### src/rtl/m_sequence_phase_decoder.sv
// 63-chip M-sequence phase decoder: buffers one frame, correlates it
// serially against all 63 cyclic shifts, reports the best shift.
// Ports: clkin/rstn (sync, active-low); in_valid/in_bit/in_ready chip
//   input handshake; code_out/metric/lock result, code_valid 1-cycle pulse.
module m_sequence_phase_decoder #(
   parameter logic [5:0] POLYNOME = 6'b100111,
   parameter logic [5:0] PHASE    = 6'b101010,
   parameter int         N        = 63,
   parameter int         LENGHT   = 6,
   parameter logic [5:0] THRESH   = 6'd48
) (
   input  logic              clkin,
   input  logic              rstn,
   input  logic              in_valid,
   input  logic              in_bit,
   output logic              in_ready,
   output logic [LENGHT-1:0] code_out,
   output logic [LENGHT-1:0] metric,
   output logic              code_valid,
   output logic              lock
);

   localparam logic [LENGHT-1:0] LAST = LENGHT'(N - 1);
   localparam logic [LENGHT-1:0] ZERO = '0;

   typedef enum logic [1:0] {
      S_COLLECT,
      S_CORR,
      S_RESULT
   } state_t;

   state_t state_q, state_d;

   logic [N-1:0]      chip_buf_q, chip_buf_d;
   logic [LENGHT-1:0] wr_idx_q, wr_idx_d;
   logic [LENGHT-1:0] k_q, k_d;
   logic [LENGHT-1:0] j_q, j_d;
   logic [LENGHT-1:0] lfsr_q, lfsr_d;
   logic [LENGHT-1:0] cand_q, cand_d;
   logic [LENGHT-1:0] acc_q, acc_d;
   logic [LENGHT-1:0] best_q, best_d;
   logic [LENGHT-1:0] best_k_q, best_k_d;
   logic [LENGHT-1:0] code_q, code_d;
   logic [LENGHT-1:0] metric_q, metric_d;
   logic              lock_q, lock_d;
   logic              code_valid_q, code_valid_d;

   logic              s_local;
   logic              match;
   logic [LENGHT-1:0] acc_new;
   logic              last_chip;
   logic              last_cand;

   function automatic logic [LENGHT-1:0] lfsr_step(
      input logic [LENGHT-1:0] st
   );
      return {^(POLYNOME & st), st[LENGHT-1:1]};
   endfunction

   // acc_new tops out at 63 on the final chip, so 6 bits suffice
   assign s_local   = ^(POLYNOME & lfsr_q);
   assign match     = (chip_buf_q[j_q] == s_local);
   assign acc_new   = acc_q + {{(LENGHT-1){1'b0}}, match};
   assign last_chip = (j_q == LAST);
   assign last_cand = (k_q == LAST);

   // State register
   always_ff @(posedge clkin) begin
      if (!rstn) begin
         state_q <= S_COLLECT;
      end else begin
         state_q <= state_d;
      end
   end

   // Next-state logic
   always_comb begin
      state_d = state_q;
      unique case (state_q)
         S_COLLECT: begin
            if (in_valid && (wr_idx_q == LAST)) state_d = S_CORR;
         end
         S_CORR: begin
            if (last_chip && last_cand) state_d = S_RESULT;
         end
         S_RESULT: state_d = S_COLLECT;
         default:  state_d = S_COLLECT;
      endcase
   end

   // FSM outputs
   always_comb begin
      in_ready = 1'b0;
      unique case (state_q)
         S_COLLECT: in_ready = 1'b1;
         default:   in_ready = 1'b0;
      endcase
   end

   // Datapath next-state
   always_comb begin
      chip_buf_d   = chip_buf_q;
      wr_idx_d     = wr_idx_q;
      k_d          = k_q;
      j_d          = j_q;
      lfsr_d       = lfsr_q;
      cand_d       = cand_q;
      acc_d        = acc_q;
      best_d       = best_q;
      best_k_d     = best_k_q;
      code_d       = code_q;
      metric_d     = metric_q;
      lock_d       = lock_q;
      code_valid_d = 1'b0;
      unique case (state_q)
         S_COLLECT: begin
            // Correlator is primed for candidate 0 while collecting
            k_d    = ZERO;
            j_d    = ZERO;
            acc_d  = ZERO;
            lfsr_d = PHASE;
            cand_d = PHASE;
            if (in_valid) begin
               chip_buf_d[wr_idx_q] = in_bit;
               wr_idx_d = (wr_idx_q == LAST) ? ZERO : wr_idx_q + 1'b1;
            end
         end
         S_CORR: begin
            if (last_chip) begin
               // Strict '>' keeps the lowest shift on ties
               if ((k_q == ZERO) || (acc_new > best_q)) begin
                  best_d   = acc_new;
                  best_k_d = k_q;
               end
               k_d    = k_q + 1'b1;
               j_d    = ZERO;
               acc_d  = ZERO;
               cand_d = lfsr_step(cand_q);
               lfsr_d = lfsr_step(cand_q);
            end else begin
               j_d    = j_q + 1'b1;
               acc_d  = acc_new;
               lfsr_d = lfsr_step(lfsr_q);
            end
         end
         S_RESULT: begin
            code_d       = best_k_q;
            metric_d     = best_q;
            lock_d       = (best_q >= THRESH);
            code_valid_d = 1'b1;
            wr_idx_d     = ZERO;
         end
         default: ;
      endcase
   end

   always_ff @(posedge clkin) begin
      if (!rstn) begin
         chip_buf_q   <= '0;
         wr_idx_q     <= '0;
         k_q          <= '0;
         j_q          <= '0;
         lfsr_q       <= PHASE;
         cand_q       <= PHASE;
         acc_q        <= '0;
         best_q       <= '0;
         best_k_q     <= '0;
         code_q       <= '0;
         metric_q     <= '0;
         lock_q       <= 1'b0;
         code_valid_q <= 1'b0;
      end else begin
         chip_buf_q   <= chip_buf_d;
         wr_idx_q     <= wr_idx_d;
         k_q          <= k_d;
         j_q          <= j_d;
         lfsr_q       <= lfsr_d;
         cand_q       <= cand_d;
         acc_q        <= acc_d;
         best_q       <= best_d;
         best_k_q     <= best_k_d;
         code_q       <= code_d;
         metric_q     <= metric_d;
         lock_q       <= lock_d;
         code_valid_q <= code_valid_d;
      end
   end

   assign code_out   = code_q;
   assign metric     = metric_q;
   assign lock       = lock_q;
   assign code_valid = code_valid_q;

endmodule

### config.mk
export PLATFORM = asap7
export DESIGN_NAME = m_sequence_phase_decoder
export DESIGN_NICKNAME = d
export VERILOG_FILES = /design/src/rtl/m_sequence_phase_decoder.sv
export SDC_FILE = /design/constraint.sdc
export NUM_CORES = 1
export LEC_CHECK = 0
export BUFFER_PORTS_ARGS = -buffer_cell BUFx2_ASAP7_75t_R
export CORE_AREA = 2 2 19.3 19.5
export CORNER = TC
export CTS_CLUSTER_DIAMETER = 40
export DETAILED_ROUTE_END_ITERATION = 10
export DIE_AREA = 0 0 21.3 21.5
export PLACE_DENSITY_LB_ADDON = 0.15
export SYNTH_ARGS = -nofsm -noshare
export SYNTH_HDL_FRONTEND = slang
export SYNTH_SLANG_ARGS = --single-unit
### constraint.sdc
# times in ps, capacitances in fF
create_clock -name clkin -period 1020 [get_ports clkin]
set_clock_uncertainty 20 [all_clocks]
set_input_delay 204 -clock clkin [delete_from_list [all_inputs] [get_ports clkin]]
set_output_delay 204 -clock clkin [all_outputs]
set_load 3 [all_outputs]
==> results_dict.tcl, run 1 <==
set metrics [dict create \
    postCtsSetupRepairBufs 0 \
    synth.top_cell.area_share 0.362 \
    hold_path_class "flop to flop" \
    die_y_um 21.5 \
    vias 7101 \
    drt_iter0_drc 165 \
    cp-start-kind "flop" \
    start_util 0.344 \
    p_leak_uw 0.110 \
    path_cells "BUFx3 > INVx1 > OA211x2 > OR3x1 > AND3x1 > OA22x2 > OR4x2 > AOI211x1 > XNOR2x2 > AO22x2 > OR3x2 > NAND2x2 > OA211x2" \
    min_from "chip_buf_q[4]" \
    layout-drive-gt1-share 0.294 \
    cts_buffer_depth 2 \
    cp.arrival_ps 678 \
    die_w_um 21.3 \
    nFillCells 1437 \
    grt.total_usage 0.0578 \
    synth-seq-area-share 0.362 \
    synth_flop_cell "DFFHQNx1" \
    io_buffers 18 \
    cts_resized 0 \
    yosys.area.top_type "DFFHQNx1" \
    tightest_slew_ps 230 \
    cpPeakStageDelay_ps 57 \
    ctsHoldBuffers 0 \
    report.final.slew_viol_count 0 \
    numCtsBuffers 17 \
    max-slew-margin-rel 0.282 \
    setup_viol 0 \
    power_density_nw_per_um2 3070 \
    ys_ff_latch 127 \
    ys_async_sr_fraction 0 \
    regMostFlops "chip_buf_q" \
    wl_mm 2.20 \
    cp_max_fo 43 \
    grt_overflow 0 \
    area_growth_pct 5.30 \
    crit_path_end_kind "flop" \
    wl_per_cell_um 2.31 \
    r2r-start "j_q[1]" \
    crit_type "flop to flop" \
    clk_pin_slew_ps 16 \
    largest_reg_flops 63 \
    gp_congestion 0.533 \
    root_buffer "BUFx4" \
    final_cells 949 \
    min_period_ps 628 \
    clock-sinks 127 \
    avgSynthCellArea_um2 0.122 \
    h-tree-depth 4 \
    rsz0062_at_grt "no" \
    whs_ps 47.5 \
    yosys.cell_count.top_type "DFFHQNx1" \
    finalCritPeriodShare 0.616 \
    crit_slowest_cell "OA211x2" \
    synth_common_cells "DFFHQNx1, NAND2x1, OA211x2, INVx1, AO21x1" \
    clk_latency_ps 86 \
    path_common_cell "OA211x2" \
    yosysWarnings 1 \
    finalSetupTns_ps 0 \
    fp-row-count 64 \
    synthTopCellsByArea "DFFHQNx1, OA211x2, NAND2x1" \
    status "finished, final reports clean" \
    vdd_drop_max_v 0.000985 \
    drtPass1Iterations 4 \
    cp.required_ps 1070 \
    ys_types 41 \
    timing.fmax_mhz 1590 \
    crit_start "j_q[1]" \
    fp.coreArea_um2 298 \
    hpwl_mm 1.48 \
    rrSetupSlack_ps 392 \
    synthCells 836 \
    cap_viol_max_count 0 \
    grt_pass1_vias 6252 \
    drcViolationCount 0 \
    grt_pass1_wl_mm 3.39 \
    ios 19 \
    cts_tree "done" \
    n_antenna_cell 0 \
    postRouteAntennaNets 0 \
    synth_nets 840 \
    grt_max_degree 77 \
    finalHoldViolations 0 \
    placed_cells 918 \
    die_area_um2 458 \
    vias_per_cell 7.48 \
    syn_area_um2 102 \
    nNetsFinal 813 \
]
[kinds of logic (layout without fill, tap and decap cells)]
family | count (synthesis) | in the layout | share of synthesized area
and+or+nand+nor | 298 | 298 | 0.261
AOI/OAI and AO/OA | 244 | 244 | 0.261
buffers and inverters | 151 | 136 | 0.0909
DFF | 127 | 127 | 0.362
xor gates and xnor gates | 16 | 16 | 0.0252
[worst max-delay path, delay by kind of cell, from the launching register on]
family                 cells  cell delay, ps
flip-flops                 1              50
XOR/XNOR                   1              44
AO/OA/AOI/OAI              5             178
buffers and inverters      2             106
AND/OR/NAND/NOR            5             190
[layer usage]
layer / track usage / vias to the layer above / wire length [um]
M2: 0.142 / 3973 / 996
M4: 0.0132 / 28 / 100
M1: - / 2854 / -
M3: 0.114 / 246 / 1070
M7: 0 / - / 0
M5: 0.0107 / 0 / 25
M6: 0 / 0 / 0
[stage by stage]
| step | setup slack, ps | cell area (um^2) | total power, uW | utilization |
|---|---|---|---|---|
| floorplan | 495 | 102 | 162 | - |
| global placement | 407 | 102 | 163 | 0.343 |
| detailed placement | 406 | 102 | 163 | 0.343 |
| CTS | 409 | 108 | 334 | 0.362 |
| global route | 386 | 108 | 339 | 0.362 |
| finish | 392 | 108 | 331 | 0.362 |
[power by group]
part	switching, uW	internal [uW]	leakage (uW)
Clock	67.7	106	0.00840
Sequential	0.642	148	0.0277
Combinational	6.42	2.45	0.0743
Total	74.7	256	0.110
[path summary, 6_finish.rpt]
| path | end | cells past startpoint |
|---|---|---|
| min | chip_buf_q[4] | 2 |
| min reg2reg | chip_buf_q[4] | 2 |
| max reg2reg | best_k_q[0] | 13 |
| max | best_k_q[0] | 13 |
[placed cells by master, fill, tap and decap left out, types with 7 or more instances in the layout]
| cell type | Yosys | final |
|---|---|---|
| DFFHQNx1 | 127 | 127 |
| NAND2x1 | 110 | 110 |
| OA211x2 | 88 | 88 |
| INVx1 | 83 | 83 |
| AO21x1 | 65 | 65 |
| AND3x1 | 54 | 54 |
| OR3x1 | 51 | 51 |
| AND2x2 | 35 | 35 |
| OA21x2 | 34 | 34 |
| BUFx10 | 0 | 19 |
| BUFx2 | 57 | 19 |
| OAI21x1 | 17 | 17 |
| NOR2x1 | 13 | 13 |
| AOI21x1 | 11 | 11 |
| AO32x1 | 10 | 10 |
| XNOR2x2 | 10 | 10 |
| OR4x1 | 9 | 9 |
| OAI22x1 | 8 | 8 |
| OR2x2 | 7 | 7 |
[layout make-up]
cell class	instances	area, um^2	share of cell area
Sequential cell	127	37.0	0.344
Timing Repair Buffer	21	1.57	0.0146
Clock inverter	8	0.773	0.00717
Tap cell	128	3.73	0.0346
Clock buffer	23	4.93	0.0457
Multi-Input combinational cell	558	56.0	0.520
Inverter	84	3.72	0.0345
(Power assumes the default switching activity.)
==> run 2, diff against run 1 <==
--- a/config.mk
+++ b/config.mk
@@ -5,12 +5,13 @@
 export SDC_FILE = /design/constraint.sdc
 export NUM_CORES = 1
 export LEC_CHECK = 0
+export ABC_AREA = 1
 export BUFFER_PORTS_ARGS = -buffer_cell BUFx2_ASAP7_75t_R
-export CORE_AREA = 2 2 19.3 19.5
+export CORE_AREA = 2 2 20 20.2
 export CORNER = TC
 export CTS_CLUSTER_DIAMETER = 40
 export DETAILED_ROUTE_END_ITERATION = 10
-export DIE_AREA = 0 0 21.3 21.5
+export DIE_AREA = 0 0 22 22.2
 export PLACE_DENSITY_LB_ADDON = 0.15
 export SYNTH_ARGS = -nofsm -noshare
 export SYNTH_HDL_FRONTEND = slang
==> constraint.sdc (replaced) <==
# times in ps, capacitances in fF
create_clock -name clkin -period 587 [get_ports clkin]
set_clock_uncertainty 20 [all_clocks]
set_input_delay 117.4 -clock clkin [delete_from_list [all_inputs] [get_ports clkin]]
set_output_delay 117.4 -clock clkin [all_outputs]
set_load 3 [all_outputs]
==> run 2 against run 1 <==
Global-route usage increased by 0.28 points. Wire length increased by 8.1%. First-iteration DRC count decreased by 12%. Critical path depth up 5. Core utilization rose by 1.0 points. Non-clock buffer count rose by 13. Sequential cell count unchanged. Critical path type unchanged. Hold slack worse by 10 ps. Fmax grew 13%.
==> results_dict.tcl, run 2 <==
set metrics [dict create \
    status "finished, final reports clean" \
    crit_type "flop to flop" \
    avgSynthCellArea_um2 0.121 \
    vdd_drop_max_v 0.00191 \
    largest_reg_flops 63 \
    clk_latency_ps 87 \
    layout-drive-gt1-share 0.253 \
    finalCritPeriodShare 0.946 \
    ios 19 \
    fp-row-count 66 \
    cts_buffer_depth 2 \
    hpwl_mm 1.66 \
    power_density_nw_per_um2 5070 \
    cp_max_fo 19 \
    synth_flop_cell "DFFHQNx1" \
    gp_congestion 0.561 \
    vias 7388 \
    h-tree-depth 4 \
    finalSetupTns_ps 0 \
    seq_area_um2 37.0 \
    placed_cell_area_um2 113 \
    wl_per_cell_um 2.24 \
    totalPowerFinal_uw 604 \
    synthTopCellsByArea "DFFHQNx1, NAND2x1, OA211x2" \
    ys_types 38 \
    nNetsFinal 920 \
    finalHoldViolations 0 \
    root_buffer "BUFx4" \
    postRouteAntennaNets 0 \
    cp-start-kind "flop" \
    synth_common_cells "NAND2x1, DFFHQNx1, INVx1, NOR2x1, OA211x2" \
    start_util 0.351 \
    yosys.area.top_type "DFFHQNx1" \
    grt.total_usage 0.0607 \
    synth.top_cell.area_share 0.331 \
    post-route-util 0.373 \
    drt_iter0_drc 146 \
    vias_per_cell 6.96 \
    synth-seq-area-share 0.331 \
    hold_path_class "flop to flop" \
    dr_wl_m4_um 76 \
    grt_overflow 0 \
    rrSetupSlack_ps 31 \
    die_y_um 22.2 \
    report.final.slew_viol_count 0 \
    grt_pass1_vias 6607 \
    timing.fmax_mhz 1800 \
    synthCells 924 \
    die_w_um 22 \
    drcViolationCount 0 \
    max-slew-margin-rel 0.525 \
    mostFrequentLayoutCell "NAND2x1" \
    cts_tree "done" \
    nFillCells 1590 \
    multi_input_area_um2 63.5 \
    area_growth_pct 6.26 \
    m2_length_mm 1.12 \
    grt_pass1_wl_mm 3.69 \
    grt_max_degree 80 \
    n_antenna_cell 0 \
    yosys.cell_count.top_type "NAND2x1" \
    clock-sinks 127 \
    cap_viol_max_count 0 \
    stdcell_area_um2 119 \
    ys_async_sr_fraction 0 \
    yosysWarnings 1 \
    drtPass1Iterations 3 \
    cp.arrival_ps 606 \
    ys_ff_latch 127 \
    io_buffers 18 \
    regMostFlops "chip_buf_q" \
    syn_area_um2 112 \
    layout_common_cells "NAND2x1, DFFHQNx1, INVx1" \
    fp.coreArea_um2 319 \
    setup_viol 0 \
    rsz0062_at_grt "no" \
    die_area_um2 488 \
    p_leak_uw 0.119 \
    crit_path_end_kind "flop" \
    wl_mm 2.37 \
    m3_length_mm 1.14 \
    postCtsSetupRepairBufs 0 \
    clk_pin_slew_ps 16 \
    tightest_slew_ps 152 \
    cp.required_ps 637 \
    numCtsBuffers 17 \
    synth_nets 928 \
    min_period_ps 556 \
]
[run 2: cell types whose count changed after synthesis, sizes merged, moves of 21 or more]
cell / delta
NOR2: +90
NAND2: +51
OAI21: +48
OR3: -47
AO21: -42
INV: +36
AOI21: +32
OA211: -21
[run 2: metal layers]
metal / vias up / track usage / part of all wire
M6: 0 / 0 / 0
M7: - / 0 / 0
M4: 24 / 0.0132 / 0.032
M1: 2990 / - / -
M5: 0 / 0.0136 / 0.014
M2: 4194 / 0.150 / 0.47
M3: 180 / 0.118 / 0.48
[run 2: critical path, cell delays in order (launching register included)]
cell and delay [ps]:
DFFHQNx2 83, BUFx4f 43, NOR2x1 21, OAI21x1 13, AOI21x1 19, NOR3x1 22
AND2x2 30, NOR2x1 18, OAI21x1 14, AOI21x1 39, NAND3x2 35, NOR3x1 25
NOR2x1 26, OAI21x1 19, NAND2x1 12, OAI21x1 13, BUFx3 35, NOR2x1 23
NOR2x2 12
[run 2: area by class of cell]
type                       instances  area share
clock inverter                     7     0.00539
timing repair buffer              34      0.0246
multi-input combinational        616       0.533
tap                              132      0.0323
sequential                       127       0.311
inverter                         120      0.0458
clock buffer                      25      0.0473
[run 2: cell families (layout without fill, tap and decap cells)]
logic type,Yosys count,after routing,synth area share
buffers and inverters,181,186,0.103
AND/OR/NAND/NOR,357,357,0.300
XOR/XNOR,10,10,0.0144
AO/OA/AOI/OAI,249,249,0.252
flip-flops,127,127,0.331
[run 2: power breakdown]
group | internal [uW] | switching, uW | leakage, uW
Clock | 208 | 118 | 0.00931
Sequential | 258 | 1.01 | 0.0278
Combinational | 4.99 | 13.5 | 0.0814
[run 2: what timing repair did]
item                                    in CTS  in global routing
endpoints found under the setup margin       0                  1
hold buffers                                 0                  0
resized for setup                            0                  1
[run 2: through the flow]
stage / worst slack, ps / hold WS [ps] / cells
final: 31.4 / 37.2 / 1061
after global routing: 7.67 / 37.7 / 1061
after CTS: 26.6 / 37.4 / 1061
after detailed placement: 25.0 / 37.3 / 1029
after global placement: 29.4 / 36.5 / 1029
after floorplan: 100 / 32.3 / 924
[run 2: final timing paths]
kind / start / end / cells after the start
setup / recovery: j_q[0] / best_q[1] / 18
hold / removal: chip_buf_q[31] / chip_buf_q[31] / 1
setup reg to reg: j_q[0] / best_q[1] / 18
hold reg to reg: chip_buf_q[31] / chip_buf_q[31] / 1
==> run 3, diff against run 2 <==
--- a/config.mk
+++ b/config.mk
@@ -12,6 +12,7 @@
 export CTS_CLUSTER_DIAMETER = 40
 export DETAILED_ROUTE_END_ITERATION = 10
 export DIE_AREA = 0 0 22 22.2
+export MAX_ROUTING_LAYER = M5
 export PLACE_DENSITY_LB_ADDON = 0.15
 export SYNTH_ARGS = -nofsm -noshare
 export SYNTH_HDL_FRONTEND = slang
==> run 3 against run 2 <==
Sequential power about the same. Cell area is 0.20% higher. First-iteration DRC count down 2.1%. Die area unchanged. Register-to-register slack worse by 7 ps. Non-clock buffer count rose by 1. Critical path type unchanged. Largest power group unchanged. Highest routed layer unchanged.
==> results_dict.tcl, run 3 (synthesized netlist as in run 2, its figures left out) <==
set metrics [dict create \
    n_antenna_cell 0 \
    die_area_um2 488 \
    clock-sinks 127 \
    nFillCells 1624 \
    stdcell_area_um2 119 \
    clk_latency_ps 86 \
    p_leak_uw 0.119 \
    ctsHoldBuffers 0 \
    grt_pass1_wl_mm 3.71 \
    crit_path_end_kind "flop" \
    rsz0062_at_grt "no" \
    fp.coreArea_um2 319 \
    finalCritPeriodShare 0.958 \
    cpPeakStageDelay_ps 82 \
    crit_type "flop to flop" \
    vdd_drop_max_v 0.00182 \
    cp_max_fo 15 \
    layout_common_cells "NAND2x1, DFFHQNx1, INVx1" \
    dr_wl_m4_um 78 \
    finalSetupTns_ps 0 \
    max-slew-margin-rel 0.301 \
    crit_slowest_cell "DFFHQNx2" \
    cts_buffer_depth 2 \
    cp.required_ps 637 \
    h-tree-depth 4 \
    root_buffer "BUFx4" \
    numCtsBuffers 17 \
    wl_per_cell_um 2.26 \
    grt_pass1_vias 6712 \
    r2r-start "j_q[0]" \
    m3_length_mm 1.12 \
    die_w_um 22 \
    report.final.slew_viol_count 0 \
    m2_length_mm 1.16 \
    nNetsFinal 921 \
    wl_mm 2.40 \
    cap_viol_max_count 0 \
    grt_overflow 0 \
    fin_ws_ps 24.6 \
    cts_resized 0 \
    placed_cell_area_um2 113 \
    drt_iter0_drc 143 \
    final_cells 1062 \
    setup_viol 0 \
    largest_reg_flops 63 \
    dp_slack_ps 29.0 \
    cp.arrival_ps 612 \
    grt.total_usage 0.0789 \
    finalHoldViolations 0 \
    io_buffers 18 \
    grt_max_degree 74 \
    cts_tree "done" \
    min_period_ps 562 \
    placed_cells 1027 \
    vias 7374 \
    crit_start "j_q[0]" \
    drcViolationCount 0 \
    postRouteAntennaNets 0 \
    timing.fmax_mhz 1780 \
    layout-drive-gt1-share 0.254 \
    min_from "chip_buf_q[31]" \
    regMostFlops "chip_buf_q" \
    power_density_nw_per_um2 5110 \
    drtPass1Iterations 2 \
    die_y_um 22.2 \
    area_growth_pct 6.47 \
    ios 19 \
    path_common_cell "NOR2x1" \
    start_util 0.351 \
    path_cells "BUFx3 > NAND2x2 > OAI21x1 > AOI211x1 > NOR2x1 > INVx1 > NAND2x1 > NAND2x1 > NAND3x1 > AOI21x1 > BUFx3 > NAND2x1 > NAND2x1 > NOR2x1 > INVx1 > AOI21x1 > NOR2x1 > NOR2x1 > OAI21x1 > BUFx3 > NOR2x1 > NOR2x2" \
    mostFrequentLayoutCell "NAND2x1" \
    fp-row-count 66 \
    vias_per_cell 6.94 \
    cp-start-kind "flop" \
    status "finished, final reports clean" \
    clk_pin_slew_ps 16 \
    tightest_slew_ps 224 \
    hold_path_class "flop to flop" \
    hpwl_mm 1.66 \
    gp_congestion 0.610 \
]
==> run 3: changes by cell type in the layout (fill, tap and decap cells not counted), sizes merged <==
cell  previous run  this run
INV            127       126
BUF             59        61
==> run 3: metrics by stage <==
stage                      util  total power, uW  hold slack [ps]
after floorplan               -              284             32.3
after global placement    0.352              286             37.6
after detailed placement  0.352              286             36.7
after CTS                 0.372              613             36.7
after global routing      0.373              622             39.1
final                     0.373              609             36.0
==> run 3: timing repair <==
item	in CTS	in global routing
endpoints found under the hold margin	0	0
setup buffers	0	3
setup endpoints to repair	0	2
==> run 3: final timing paths <==
kind / to / slack, ps / cells after the start
worst min register to register: chip_buf_q[31] / 36 / 1
worst max-delay path: best_k_q[4] / 25 / 22
worst min-delay path: chip_buf_q[31] / 36 / 1
worst max register to register: best_k_q[4] / 25 / 22
==> run 3: metal layers <==
layer  global-route usage  share of wire
M2                  0.150           0.48
M3                  0.117           0.47
M4                 0.0130          0.033
M5                 0.0137          0.015
M6                      -              0
M7                      -              0
==> run 3: where the power goes <==
| group | internal [uW] | total, uW | leakage (uW) | switching (uW) |
|---|---|---|---|---|
| clock | 214 | 331 | 0.00954 | 117 |
| sequential | 258 | 259 | 0.0278 | 1.04 |
| combinational | 4.88 | 18.5 | 0.0819 | 13.5 |
| total | 477 | 609 | 0.119 | 132 |
==> run 3: layout make-up <==
class,instances,area [um^2],area share
clock inverter,6,0.569,0.00477
inverter,120,5.45,0.0457
tap,132,3.85,0.0323
clock buffer,26,5.82,0.0488
timing repair buffer,35,3.05,0.0256
multi-input combinational,616,63.5,0.532
sequential,127,37.0,0.311
==> run 3: worst max-delay path: cells and delay by family (launching register included) <==
kind,cells,cell delay [ps]
flip-flops,1,82
AND/OR/NAND/NOR,12,201
AO/OA/AOI/OAI,5,93
buffers and inverters,5,141
